$ cat src/rtl/mode7_coord_gen_if.sv
// mode7_coord_gen_if: scanline control, tile-map port and texel output bundle for the Mode-7 walker
interface mode7_coord_gen_if #(
    parameter int COORD_W = 18,
    parameter int MAP_W   = 5
);
    logic               line_start_i;
    logic [COORD_W-1:0] u0_i;
    logic [COORD_W-1:0] v0_i;
    logic [COORD_W-1:0] du_i;
    logic [COORD_W-1:0] dv_i;
    logic               pix_en_i;
    logic               line_busy_o;
    logic [2*MAP_W-1:0] map_addr_o;
    logic [5:0]         map_data_i;
    logic [5:0]         texture_idx_o;
    logic [2:0]         y_idx_o;
    logic [2:0]         x_idx_o;
    logic               out_valid_o;

    modport slave (
        input  line_start_i, u0_i, v0_i, du_i, dv_i, pix_en_i, map_data_i,
        output line_busy_o, map_addr_o, texture_idx_o, y_idx_o, x_idx_o, out_valid_o
    );

    modport master (
        output line_start_i, u0_i, v0_i, du_i, dv_i, pix_en_i, map_data_i,
        input  line_busy_o, map_addr_o, texture_idx_o, y_idx_o, x_idx_o, out_valid_o
    );
endinterface

$ cat src/rtl/mode7_coord_gen.sv
// mode7_coord_gen: affine u/v scanline walker with tile-map lookup; MODE7_BORDER_EN selects border tile for out-of-map texels
module mode7_coord_gen #(
    parameter int COORD_W     = 18,
    parameter int FRAC_BITS   = 8,
    parameter int MAP_W       = 5,
    parameter int LINE_PIXELS = 640
) (
    input logic clk,
    input logic reset,
    mode7_coord_gen_if.slave bus
);
    localparam int CNT_W   = $clog2(LINE_PIXELS);
    localparam int OOB_LSB = FRAC_BITS + 3 + MAP_W;

    typedef enum logic {IDLE, RUN} state_t;

    state_t             state_q, state_d;
    logic [COORD_W-1:0] u_q, u_d, v_q, v_d, du_q, du_d, dv_q, dv_d;
    logic [CNT_W-1:0]   cnt_q, cnt_d;
    logic               accept, last;
    logic [2*MAP_W-1:0] map_addr_q;
    logic [2:0]         x1_q, y1_q, x2_q, y2_q, x_out_q, y_out_q;
    logic               val1_q, val2_q, out_valid_q;
    logic [5:0]         tex_d, tex_q;

    // State register
    always_ff @(posedge clk) begin
        if (reset) state_q <= IDLE;
        else       state_q <= state_d;
    end

    // Next state: a new line (or restart) beats finishing the current one
    always_comb begin
        state_d = state_q;
        if (bus.line_start_i)  state_d = RUN;
        else if (accept && last) state_d = IDLE;
    end

    // FSM outputs: busy flag and pixel acceptance (line_start suppresses the pixel)
    always_comb begin
        bus.line_busy_o = state_q == RUN;
        accept          = state_q == RUN && bus.pix_en_i && !bus.line_start_i;
        last            = cnt_q == CNT_W'(LINE_PIXELS - 1);
    end

    // Accumulator next state: latch line parameters or step by one pixel, wrapping
    always_comb begin
        u_d   = u_q;
        v_d   = v_q;
        du_d  = du_q;
        dv_d  = dv_q;
        cnt_d = cnt_q;
        if (bus.line_start_i) begin
            u_d   = bus.u0_i;
            v_d   = bus.v0_i;
            du_d  = bus.du_i;
            dv_d  = bus.dv_i;
            cnt_d = '0;
        end else if (accept) begin
            u_d   = u_q + du_q;
            v_d   = v_q + dv_q;
            cnt_d = cnt_q + 1'b1;
        end
    end

    // Accumulator registers
    always_ff @(posedge clk) begin
        if (reset) begin
            u_q   <= '0;
            v_q   <= '0;
            du_q  <= '0;
            dv_q  <= '0;
            cnt_q <= '0;
        end else begin
            u_q   <= u_d;
            v_q   <= v_d;
            du_q  <= du_d;
            dv_q  <= dv_d;
            cnt_q <= cnt_d;
        end
    end

    // Pipeline: address/texel split, wait for the RAM read, then register the pixel
    always_ff @(posedge clk) begin
        if (reset) begin
            map_addr_q  <= '0;
            x1_q        <= '0;
            y1_q        <= '0;
            val1_q      <= 1'b0;
            x2_q        <= '0;
            y2_q        <= '0;
            val2_q      <= 1'b0;
            tex_q       <= '0;
            x_out_q     <= '0;
            y_out_q     <= '0;
            out_valid_q <= 1'b0;
        end else begin
            if (accept) begin
                map_addr_q <= {v_q[OOB_LSB-1:FRAC_BITS+3], u_q[OOB_LSB-1:FRAC_BITS+3]};
                x1_q       <= u_q[FRAC_BITS+2:FRAC_BITS];
                y1_q       <= v_q[FRAC_BITS+2:FRAC_BITS];
            end
            val1_q <= accept;
            x2_q   <= x1_q;
            y2_q   <= y1_q;
            val2_q <= val1_q;
            if (val2_q) begin
                tex_q   <= tex_d;
                x_out_q <= x2_q;
                y_out_q <= y2_q;
            end
            out_valid_q <= val2_q;
        end
    end

`ifdef MODE7_BORDER_EN
    logic oob1_q, oob2_q;

    // Out-of-map flag travels alongside the map lookup
    always_ff @(posedge clk) begin
        if (reset) begin
            oob1_q <= 1'b0;
            oob2_q <= 1'b0;
        end else begin
            if (accept) oob1_q <= (|(u_q >> OOB_LSB)) || (|(v_q >> OOB_LSB));
            oob2_q <= oob1_q;
        end
    end

    assign tex_d = oob2_q ? 6'h00 : bus.map_data_i;
`else
    assign tex_d = bus.map_data_i;
`endif

    assign bus.map_addr_o    = map_addr_q;
    assign bus.texture_idx_o = tex_q;
    assign bus.x_idx_o       = x_out_q;
    assign bus.y_idx_o       = y_out_q;
    assign bus.out_valid_o   = out_valid_q;
endmodule

$ cat src/flat_wrapper.sv
// flat-port wrapper written by rule: the top's interface ports become plain ports
module mode7_coord_gen_flat 
#(
    parameter int COORD_W     = 18,
    parameter int FRAC_BITS   = 8,
    parameter int MAP_W       = 5,
    parameter int LINE_PIXELS = 640
)
  (clk, reset, bus_line_start_i, bus_u0_i, bus_v0_i, bus_du_i, bus_dv_i, bus_pix_en_i, bus_map_data_i, bus_line_busy_o, bus_map_addr_o, bus_texture_idx_o, bus_y_idx_o, bus_x_idx_o, bus_out_valid_o);
  mode7_coord_gen_if #(.COORD_W(COORD_W), .MAP_W(MAP_W)) bus_i ();
  input logic clk;
  input logic reset;
  input wire logic [$bits(bus_i.line_start_i)-1:0] bus_line_start_i;
  input wire logic [$bits(bus_i.u0_i)-1:0] bus_u0_i;
  input wire logic [$bits(bus_i.v0_i)-1:0] bus_v0_i;
  input wire logic [$bits(bus_i.du_i)-1:0] bus_du_i;
  input wire logic [$bits(bus_i.dv_i)-1:0] bus_dv_i;
  input wire logic [$bits(bus_i.pix_en_i)-1:0] bus_pix_en_i;
  input wire logic [$bits(bus_i.map_data_i)-1:0] bus_map_data_i;
  output wire logic [$bits(bus_i.line_busy_o)-1:0] bus_line_busy_o;
  output wire logic [$bits(bus_i.map_addr_o)-1:0] bus_map_addr_o;
  output wire logic [$bits(bus_i.texture_idx_o)-1:0] bus_texture_idx_o;
  output wire logic [$bits(bus_i.y_idx_o)-1:0] bus_y_idx_o;
  output wire logic [$bits(bus_i.x_idx_o)-1:0] bus_x_idx_o;
  output wire logic [$bits(bus_i.out_valid_o)-1:0] bus_out_valid_o;
  assign bus_i.line_start_i = bus_line_start_i;
  assign bus_i.u0_i = bus_u0_i;
  assign bus_i.v0_i = bus_v0_i;
  assign bus_i.du_i = bus_du_i;
  assign bus_i.dv_i = bus_dv_i;
  assign bus_i.pix_en_i = bus_pix_en_i;
  assign bus_i.map_data_i = bus_map_data_i;
  assign bus_line_busy_o = bus_i.line_busy_o;
  assign bus_map_addr_o = bus_i.map_addr_o;
  assign bus_texture_idx_o = bus_i.texture_idx_o;
  assign bus_y_idx_o = bus_i.y_idx_o;
  assign bus_x_idx_o = bus_i.x_idx_o;
  assign bus_out_valid_o = bus_i.out_valid_o;
  mode7_coord_gen #(.COORD_W(COORD_W), .FRAC_BITS(FRAC_BITS), .MAP_W(MAP_W), .LINE_PIXELS(LINE_PIXELS)) u_core (.clk(clk), .reset(reset), .bus(bus_i));
endmodule
$ cat config.mk
export PLATFORM = ihp-sg13g2
export DESIGN_NAME = mode7_coord_gen_flat
export DESIGN_NICKNAME = d
export VERILOG_FILES = /design/src/rtl/mode7_coord_gen_if.sv /design/src/rtl/mode7_coord_gen.sv /design/src/flat_wrapper.sv
export SDC_FILE = /design/constraint.sdc
export NUM_CORES = 1
export LEC_CHECK = 0
export BUFFER_PORTS_ARGS = -buffer_cell sg13g2_buf_2
export CORE_MARGIN = 20
export CORE_UTILIZATION = 30
export DETAILED_ROUTE_END_ITERATION = 10
export GPL_ROUTABILITY_DRIVEN = 0
export GPL_TIMING_DRIVEN = 0
export PLACE_DENSITY = 0.5
export SKIP_LAST_GASP = 1
export SYNTH_ARGS = -nofsm -noshare
export SYNTH_HDL_FRONTEND = slang
export SYNTH_SLANG_ARGS = --single-unit
$ cat constraint.sdc
create_clock -name clk -period 1.72 [get_ports clk]
set_input_delay 0.086 -clock clk [delete_from_list [all_inputs] [get_ports clk]]
set_output_delay 0.086 -clock clk [all_outputs]
set_load 0.005 [all_outputs]
# Word level (Yosys, flattened, before mapping)
# Index checks and enable logic that the tools add are counted.
[op_classes]
addsub = 3
mul = 0
div_mod_pow = 0
n_lt_le_gt_ge = 0
eq_ne = 1
n_shift = 0
muxes = 6
n_bitwise = 0
reduce_logical = 7
[ops]
columns = ["cell", "n"]
rows = [
  ["18-bit two-way mux", 4],
  ["18-bit adder", 2],
  ["10-bit by 1-bit adder with 10-bit output (second input constant)", 1],
  ["10-bit equality test (second input constant)", 1],
  ["2-bit nonzero test", 2],
  ["1-bit logical AND", 3],
  ["1-bit two-way mux", 2],
  ["2-bit OR reduction", 1],
  ["1-bit zero test", 1],
]
[totals]
ff_bits = 120
latch_bits = 0
ramBits = 0
romBits = 0
inputBits = 82
out_inout_bits = 24
word_cells = 34
n_memories = 0

# Longest topological paths before layout
# Gate-level depths: netlist of run 1.
[depth]
depth_word = 5
depth_mapped = 12
depth_no_buf = 11

# Worst setup path before layout of run 1
# OpenSTA, ideal clock, no wires.
[synth_timing]
path_kind = "flip-flop to flip-flop"
from = "register u_core.dv_q[1]"
to = "register u_core.v_q[13]"
setup_time_ns = 0.125
arrival_ns = 1.776
required_time_ns = 1.595
setup_slack_ns = -0.181
path_stages_with_launch = 12
path_buffers = 0
period_less_slack_ns = 1.901
path_cell_list = "dfrbpq_1 > a22oi_1 > o21ai_1 > a221oi_1 > nor4_2 > nor4_2 > o21ai_1 > or4_2 > a221oi_1 > nor4_1 > mux2_1 > nand3_1"
[synth_via]
elab_chain_len = 3
[synth_rtl]
columns = ["element", "line", "rtl"]
rows = [
  ["from (decl)", "mode7_coord_gen.sv:18", "logic [COORD_W-1:0] u_q, u_d, v_q, v_d, du_q, du_d, dv_q, dv_d;"],
  ["from (signal assigned)", "mode7_coord_gen.sv:78", "dv_q <= dv_d;"],
  ["18-bit adder", "mode7_coord_gen.sv:61", "v_d = v_q + dv_q;"],
  ["18-bit two-way mux", "mode7_coord_gen.sv:59", "end else if (accept) begin"],
  ["18-bit two-way mux", "mode7_coord_gen.sv:53", "if (bus.line_start_i) begin"],
  ["to (signal assigned)", "mode7_coord_gen.sv:76", "v_q <= v_d;"],
  ["to (decl)", "mode7_coord_gen.sv:18", ""],
]
# Every way passes these cells. The select of a mux whose other input is x is not followed.
# A chain may end at the register's enable or synchronous reset.

# Worst setup path in the final report of run 1
[layout_timing]
from = "register u_core.v_q[1]"
to = "register u_core.v_q[13]"
[layout_via]
elab_chain_len = 3
[layout_rtl]
columns = ["element", "line"]
rows = [
  ["18-bit adder", "mode7_coord_gen.sv:61"],
  ["18-bit two-way mux", "mode7_coord_gen.sv:59"],
  ["18-bit two-way mux", "mode7_coord_gen.sv:53"],
]
# Every way passes these cells. The select of a mux whose other input is x is not followed.

==> flow_summary.ini, run 1 <==
[status]
outcome = complete, but fails checks
violations = fanout limit, setup timing

[routing]
drt-pass1-iter-count = 5
final_antenna_net_count = 0
initialDrtViolationCount = 239
num_vias = 5922
vias_per_cell = 5.22
wl_per_cell_um = 24.3
drt-total-wl_um = 27600
drc = 0

[power]
powerDensity_nw_per_um2 = 409
p_leak_nw = 1380
peakVddDrop_mv = 22.4
intPower_w = 0.00533
pwr-share-clk_pct = 33.2
seqPwrFrac_pct = 57.6
switching_share_pct = 17.2
combinationalPowerShare_pct = 9.3
switchingPower_w = 0.00111

[cts]
cts_max_path_buffers = 2
cts_tree = done
cts.root.buffer_cell = buf_8
path_clk_slew_ns = 0.03
cts_buffers = 17
htree_num_levels = 4
clock_latency_ns = 0.31
cts_sinks = 112

[timing]
setup_slack_ns = -0.421
tightest_slew_ns = 0.282
finalSetupViolCount = 17
drv_fanout = 1
rsz0062_at_grt = yes
final.min_clock_period_ns = 2.14
fin_tns_setup_ns = -2.91
finClkSkew_ns = 0.00778
fmax_ghz = 0.467
hold_viol = 0
fin_crit_sh_pct = 124
slew_headroom_pct = 88.8
finalMaxSlewViolations = 0

[synth]
synthTopCellsByArea = dfrbpq_1 (48%), nand2_1 (8.7%), a21oi_1 (8.4%), nor2_1 (5.5%), xnor2_1 (4.7%)
synth_top_area_cell = dfrbpq_1
syn_area_per_cell_um2 = 15.2
synth_most_common_cell = nand2_1
synth_top_area_share_pct = 48.4
synth_area_um2 = 11300
synthFlopType = dfrbpq_1
synth_mux_area_share_pct = 0.496
synth_comb_area_leader = simple AND/OR/NAND/NOR gates
yosysUniqueCellTypes = 33
ys_seq_elements = 112
synth_cells = 746
synth_xor_area_share_pct = 6.78
synth-compound-area-share_pct = 13.2
yosys-top-cells-count = nand2_1 (136), dfrbpq_1 (112), a21oi_1 (105), nor2_1 (86), xnor2_1 (37)
yosysWarnings = 1
synth_simple_gate_area_share_pct = 25.6
yosysSeqAreaShare_pct = 48.4

[worst_setup_path]
crit_slowest_cell = a221oi_1
crit_top_cell = nor4_2
critPathKind = reg -> reg
endpoint_kind = flip-flop
startpoint_type = flip-flop
cp_data_arrival_time_ns = 2.32
crit_path_cell_trace = a22oi_1, o21ai_1, buf_1, a221oi_1, nor4_2, nor4_2, buf_2, o21ai_1, nor4_2, buf_2, a221oi_1, nor4_2, mux2_1, nand3_1
path_max_fanout = 5
max_stage_delay_ns = 0.25
worstPathRequired_ns = 1.90

[global_routing]
grt.total_usage_pct = 6.75
grt_max_degree = 17
grt_pass1_wl_um = 41400
antenna_found_initial = 0
overflow = 0
grt_pass1_vias = 6154

[floorplan]
die_h_um = 234
num_rows = 50
pin_count = 106
start_util_pct = 30.9
dieArea_um2 = 55000
core-area_um2 = 36700
tapCellCount = 0
die_width_um = 234

[min_path]
hold_path.class = in -> reg

[run]
cap_violations = 0

[finish]
area_growth_pct = 38.7
nets = 1218
final_util_pct = 42.9
seqCellArea_um2 = 5500
drive_gt1_share_pct = 15.9
n_antenna_cell = 0
multi_input_area_um2 = 5420
n_fill_cell = 2331

[place]
io_buffers = 96
dp_slack_ns = -0.573
dp_hpwl_um = 21100
-- routing by layer --
layer / wire length [µm] / share of wire, % / vias up / GRT usage (%)
Metal1: - / - / 3239 / -
Metal2: 14300 / 52 / 2609 / 16.2
Metal3: 12700 / 46 / 72 / 11.3
Metal4: 555 / 2.0 / 2 / 0
Metal5: 6 / 0.022 / - / 0
-- placed cells by master (no fill, tap or decap), types with 16 or more instances in the layout --
| cell | Yosys | layout |
|---|---|---|
| o21ai_1 | 33 | 33 |
| buf_16 | 0 | 16 |
| nand2_1 | 136 | 133 |
| xnor2_1 | 37 | 37 |
| dfrbpq_1 | 112 | 104 |
| nand3_1 | 18 | 18 |
| inv_1 | 25 | 25 |
| buf_2 | 0 | 105 |
| a21oi_1 | 105 | 96 |
| dlygate4sd3_1 | 0 | 62 |
| nand2b_1 | 18 | 17 |
| tiehi | 1 | 112 |
| buf_1 | 34 | 127 |
| nor2_1 | 86 | 84 |
| xor2_1 | 16 | 16 |
-- sequential cells by signal, indices dropped and copies added, names as in the netlist --
register / count
u_core.x2_q: 3
u_core.bus.out_valid_o: 1
u_core.bus.line_busy_o: 1
u_core.y1_q: 3
u_core.cnt_q: 10
u_core.bus.texture_idx_o: 6
u_core.du_q: 16
u_core.v_q: 16
u_core.bus.y_idx_o: 3
u_core.val2_q: 1
u_core.bus.map_addr_o: 10
u_core.u_q: 16
u_core.dv_q: 16
u_core.val1_q: 1
u_core.y2_q: 3
u_core.bus.x_idx_o: 3
u_core.x1_q: 3
-- layout make-up --
type	count	share of cell area, %
plain buffers	45	2.93
multi-input cells	561	34.5
flip-flops and latches	112	35.0
repair buffers	260	16.8
clock buffers	17	4.76
inverters	27	0.957
tie cells	112	5.17
-- logic make-up (layout without fill, tap and decap cells) --
| group | Yosys count | in the layout |
|---|---|---|
| mux | 2 | 2 |
| buf+inv | 72 | 349 |
| compound gates | 158 | 158 |
| other cells | 1 | 112 |
| flops | 112 | 112 |
| simple gates | 348 | 348 |
| xor+xnor | 53 | 53 |
-- per-stage QoR --
stage	hold slack, ns	cell area [µm²]	total power [W]	cells
global placement	0.250	13000	0.00419	953
detailed placement	0.252	13300	0.00421	991
finish	0.0232	15700	0.00644	1134
global route	-0.0106	15700	0.00666	1134
floorplan	0.192	12100	0.00401	857
CTS	0.00509	15500	0.00648	1116
-- path summary, 6_finish.rpt --
path / slack, ns / cells past startpoint / endpoint / start
setup / recovery: -0.42 / 14 / u_core.v_q[13] / u_core.v_q[1]
hold / removal: 0.02 / 4 / u_core.v_q[6] / bus_v0_i[6]
hold reg to reg: 0.26 / 1 / u_core.val2_q / u_core.val1_q
setup reg to reg: -0.42 / 14 / u_core.v_q[13] / u_core.v_q[1]
-- power by group through the flow --
stage	Clock [W]	Combinational, W	Sequential [W]
3_3_place_gp	0	0.000450	0.00374
6_report	0.00214	0.000597	0.00371
5_1_grt	0.00228	0.000668	0.00372
3_5_place_dp	0	0.000473	0.00374
2_1_floorplan	0	0.000295	0.00372
4_1_cts	0.00219	0.000583	0.00371
-- worst max-delay path: cells and delay by family, from the launching register on --
kind                   cells  cell delay [ns]
flip-flops                 1             0.20
AO/OA/AOI/OAI              5             0.65
AND/OR/NAND/NOR            5             0.64
buffers and inverters      3             0.35
multiplexers               1             0.19
-- repair_timing --
| action | 4_1_cts | 5_1_grt |
|---|---|---|
| setup buffers | 46 | 21 |
| gates resized for setup | 15 | 25 |
| setup endpoints to repair | 22 | 21 |
| pin swaps | 24 | 33 |
| hold buffers | 62 | 0 |
| hold endpoints to repair | 62 | 0 |
(Power assumes the default switching activity.)
==> run 2, diff against run 1 <==
- PLACE_DENSITY: 0.5 -> 0.52
==> run 2 against run 1 <==
The flow still finishes with violations (fanout limit, setup timing); non-clock buffer count down 15; clock power about the same; highest routed layer is now Metal4; sequential cell count unchanged; design area down 0.80%; fmax increased by 5.6%.
==> flow_summary.ini, run 2 (synthesis gave the netlist of run 1 again) <==
[routing]
final_antenna_net_count = 0
drc = 0
routed-wl-metal3_um = 12700
wl_metal4_um = 575
initialDrtViolationCount = 191
drt-pass1-iter-count = 4
num_vias = 5864
drt-total-wl_um = 27600
vias_per_cell = 5.24
wl_per_cell_um = 24.6
wl_metal2_um = 14300

[timing]
finalSetupViolCount = 10
hold_ws_ns = 0.0239
slew_headroom_pct = 88.2
rsz0062_at_grt = yes
fin_crit_sh_pct = 118
final.min_clock_period_ns = 2.03
fin_tns_setup_ns = -1.52
finClkSkew_ns = 0.00417
hold_viol = 0
setup_slack_ns = -0.308
fmax_ghz = 0.493
finalMaxSlewViolations = 0
drv_fanout = 1
tightest_slew_ns = 0.296

[finish]
drive_gt1_share_pct = 15.8
n_antenna_cell = 0
final_util_pct = 42.6
nets = 1203
area_growth_pct = 37.6
layout_common_cells = nand2_1 (134), tiehi (112), buf_1 (110), buf_2 (106), dfrbpq_1 (105)
final_common_cell = nand2_1

[min_path]
min_to = u_core.v_q[13]
hold_path.class = in -> reg
min_path_cells = 4
hold_start = bus_line_start_i

[cts]
cts.root.buffer_cell = buf_8
cts_max_path_buffers = 2
clock_latency_ns = 0.30
path_clk_slew_ns = 0.03
htree_num_levels = 4
cts_sinks = 112
cts_buffers = 17
cts_tree = done

[floorplan]
num_rows = 50
dieArea_um2 = 55000
core-area_um2 = 36700
die_width_um = 234
start_util_pct = 30.9
tapCellCount = 0
pin_count = 106
die_h_um = 234

[run]
cap_violations = 0

[worst_setup_path]
rrSetupSlack_ns = -0.31
r2r-end = u_core.v_q[13]
worstPathRequired_ns = 1.90
rr_startpoint = u_core.dv_q[1]
startpoint_type = flip-flop
path_max_fanout = 5
endpoint_kind = flip-flop
crit_start = u_core.dv_q[1]
critPathKind = reg -> reg
cp_data_arrival_time_ns = 2.21
r2r_cells = 13

[status]
outcome = complete, but fails checks
violations = fanout limit, setup timing

[power]
powerDensity_nw_per_um2 = 413
finalPower_w = 0.00645
p_leak_nw = 1390
peakVddDrop_mv = 7.87

[global_routing]
grt_pass1_wl_um = 41700
grt_max_degree = 17
grt.total_usage_pct = 6.78
grt_pass1_vias = 6251
overflow = 0
antenna_found_initial = 0

[place]
io_buffers = 96
dp_hpwl_um = 21400
[run 2: worst max-delay path by stage]
stage                      to  slack (ns)  depth (start not counted)
6_report       u_core.v_q[13]       -0.31                         13
3_3_place_gp   u_core.v_q[13]       -0.51                         11
4_1_cts        u_core.v_q[13]       -0.28                         12
5_1_grt        u_core.v_q[13]       -0.42                         13
2_1_floorplan  u_core.v_q[13]       -0.17                         11
3_5_place_dp   u_core.v_q[13]       -0.54                         11
[run 2: repair_timing]
item	in CTS	in global routing
setup buffers	44	17
endpoints found under the setup margin	21	26
hold buffers	63	0
hold endpoints to repair	63	0
resized for setup	15	24
pin swaps	29	33
[run 2: stage by stage]
step | instance area (µm²) | setup WS [ns] | cells
2_1_floorplan | 12100 | -0.168 | 857
3_3_place_gp | 13000 | -0.512 | 953
3_5_place_dp | 13300 | -0.537 | 991
4_1_cts | 15500 | -0.276 | 1115
5_1_grt | 15600 | -0.417 | 1119
6_report | 15600 | -0.308 | 1119
[run 2: layout make-up]
| type | instances | area (µm²) |
|---|---|---|
| clock buffer | 17 | 749 |
| timing repair buffer | 245 | 2540 |
| inverter | 27 | 151 |
| multi-input combinational | 561 | 5400 |
| tie | 112 | 813 |
| sequential | 112 | 5500 |
| buffer | 45 | 461 |
| fill | 2314 | 21000 |
[run 2: routing by layer]
layer,global-route usage [%],part of all wire [%],vias up
Metal1,-,-,3212
Metal2,16.4,52,2589
Metal3,11.3,46,63
Metal4,0,2.1,0
Metal5,0,0,-
[run 2: report_power, final]
part | internal [W] | switching [W]
clock network | 0.00139 | 0.000760
registers | 0.00365 | 0.0000614
logic | 0.000289 | 0.000299
total | 0.00533 | 0.00112
[run 2: critical path, stage by stage (launching register included)]
cell and delay [ns]:
dfrbpq_2 0.21, a22oi_1 0.13, o21ai_1 0.12, a221oi_1 0.15
buf_2 0.12, nor4_2 0.05, nor4_2 0.20, buf_2 0.14
nor4_2 0.05, or4_2 0.25, a221oi_1 0.20, nor4_2 0.10
mux2_1 0.14, nand3_1 0.06
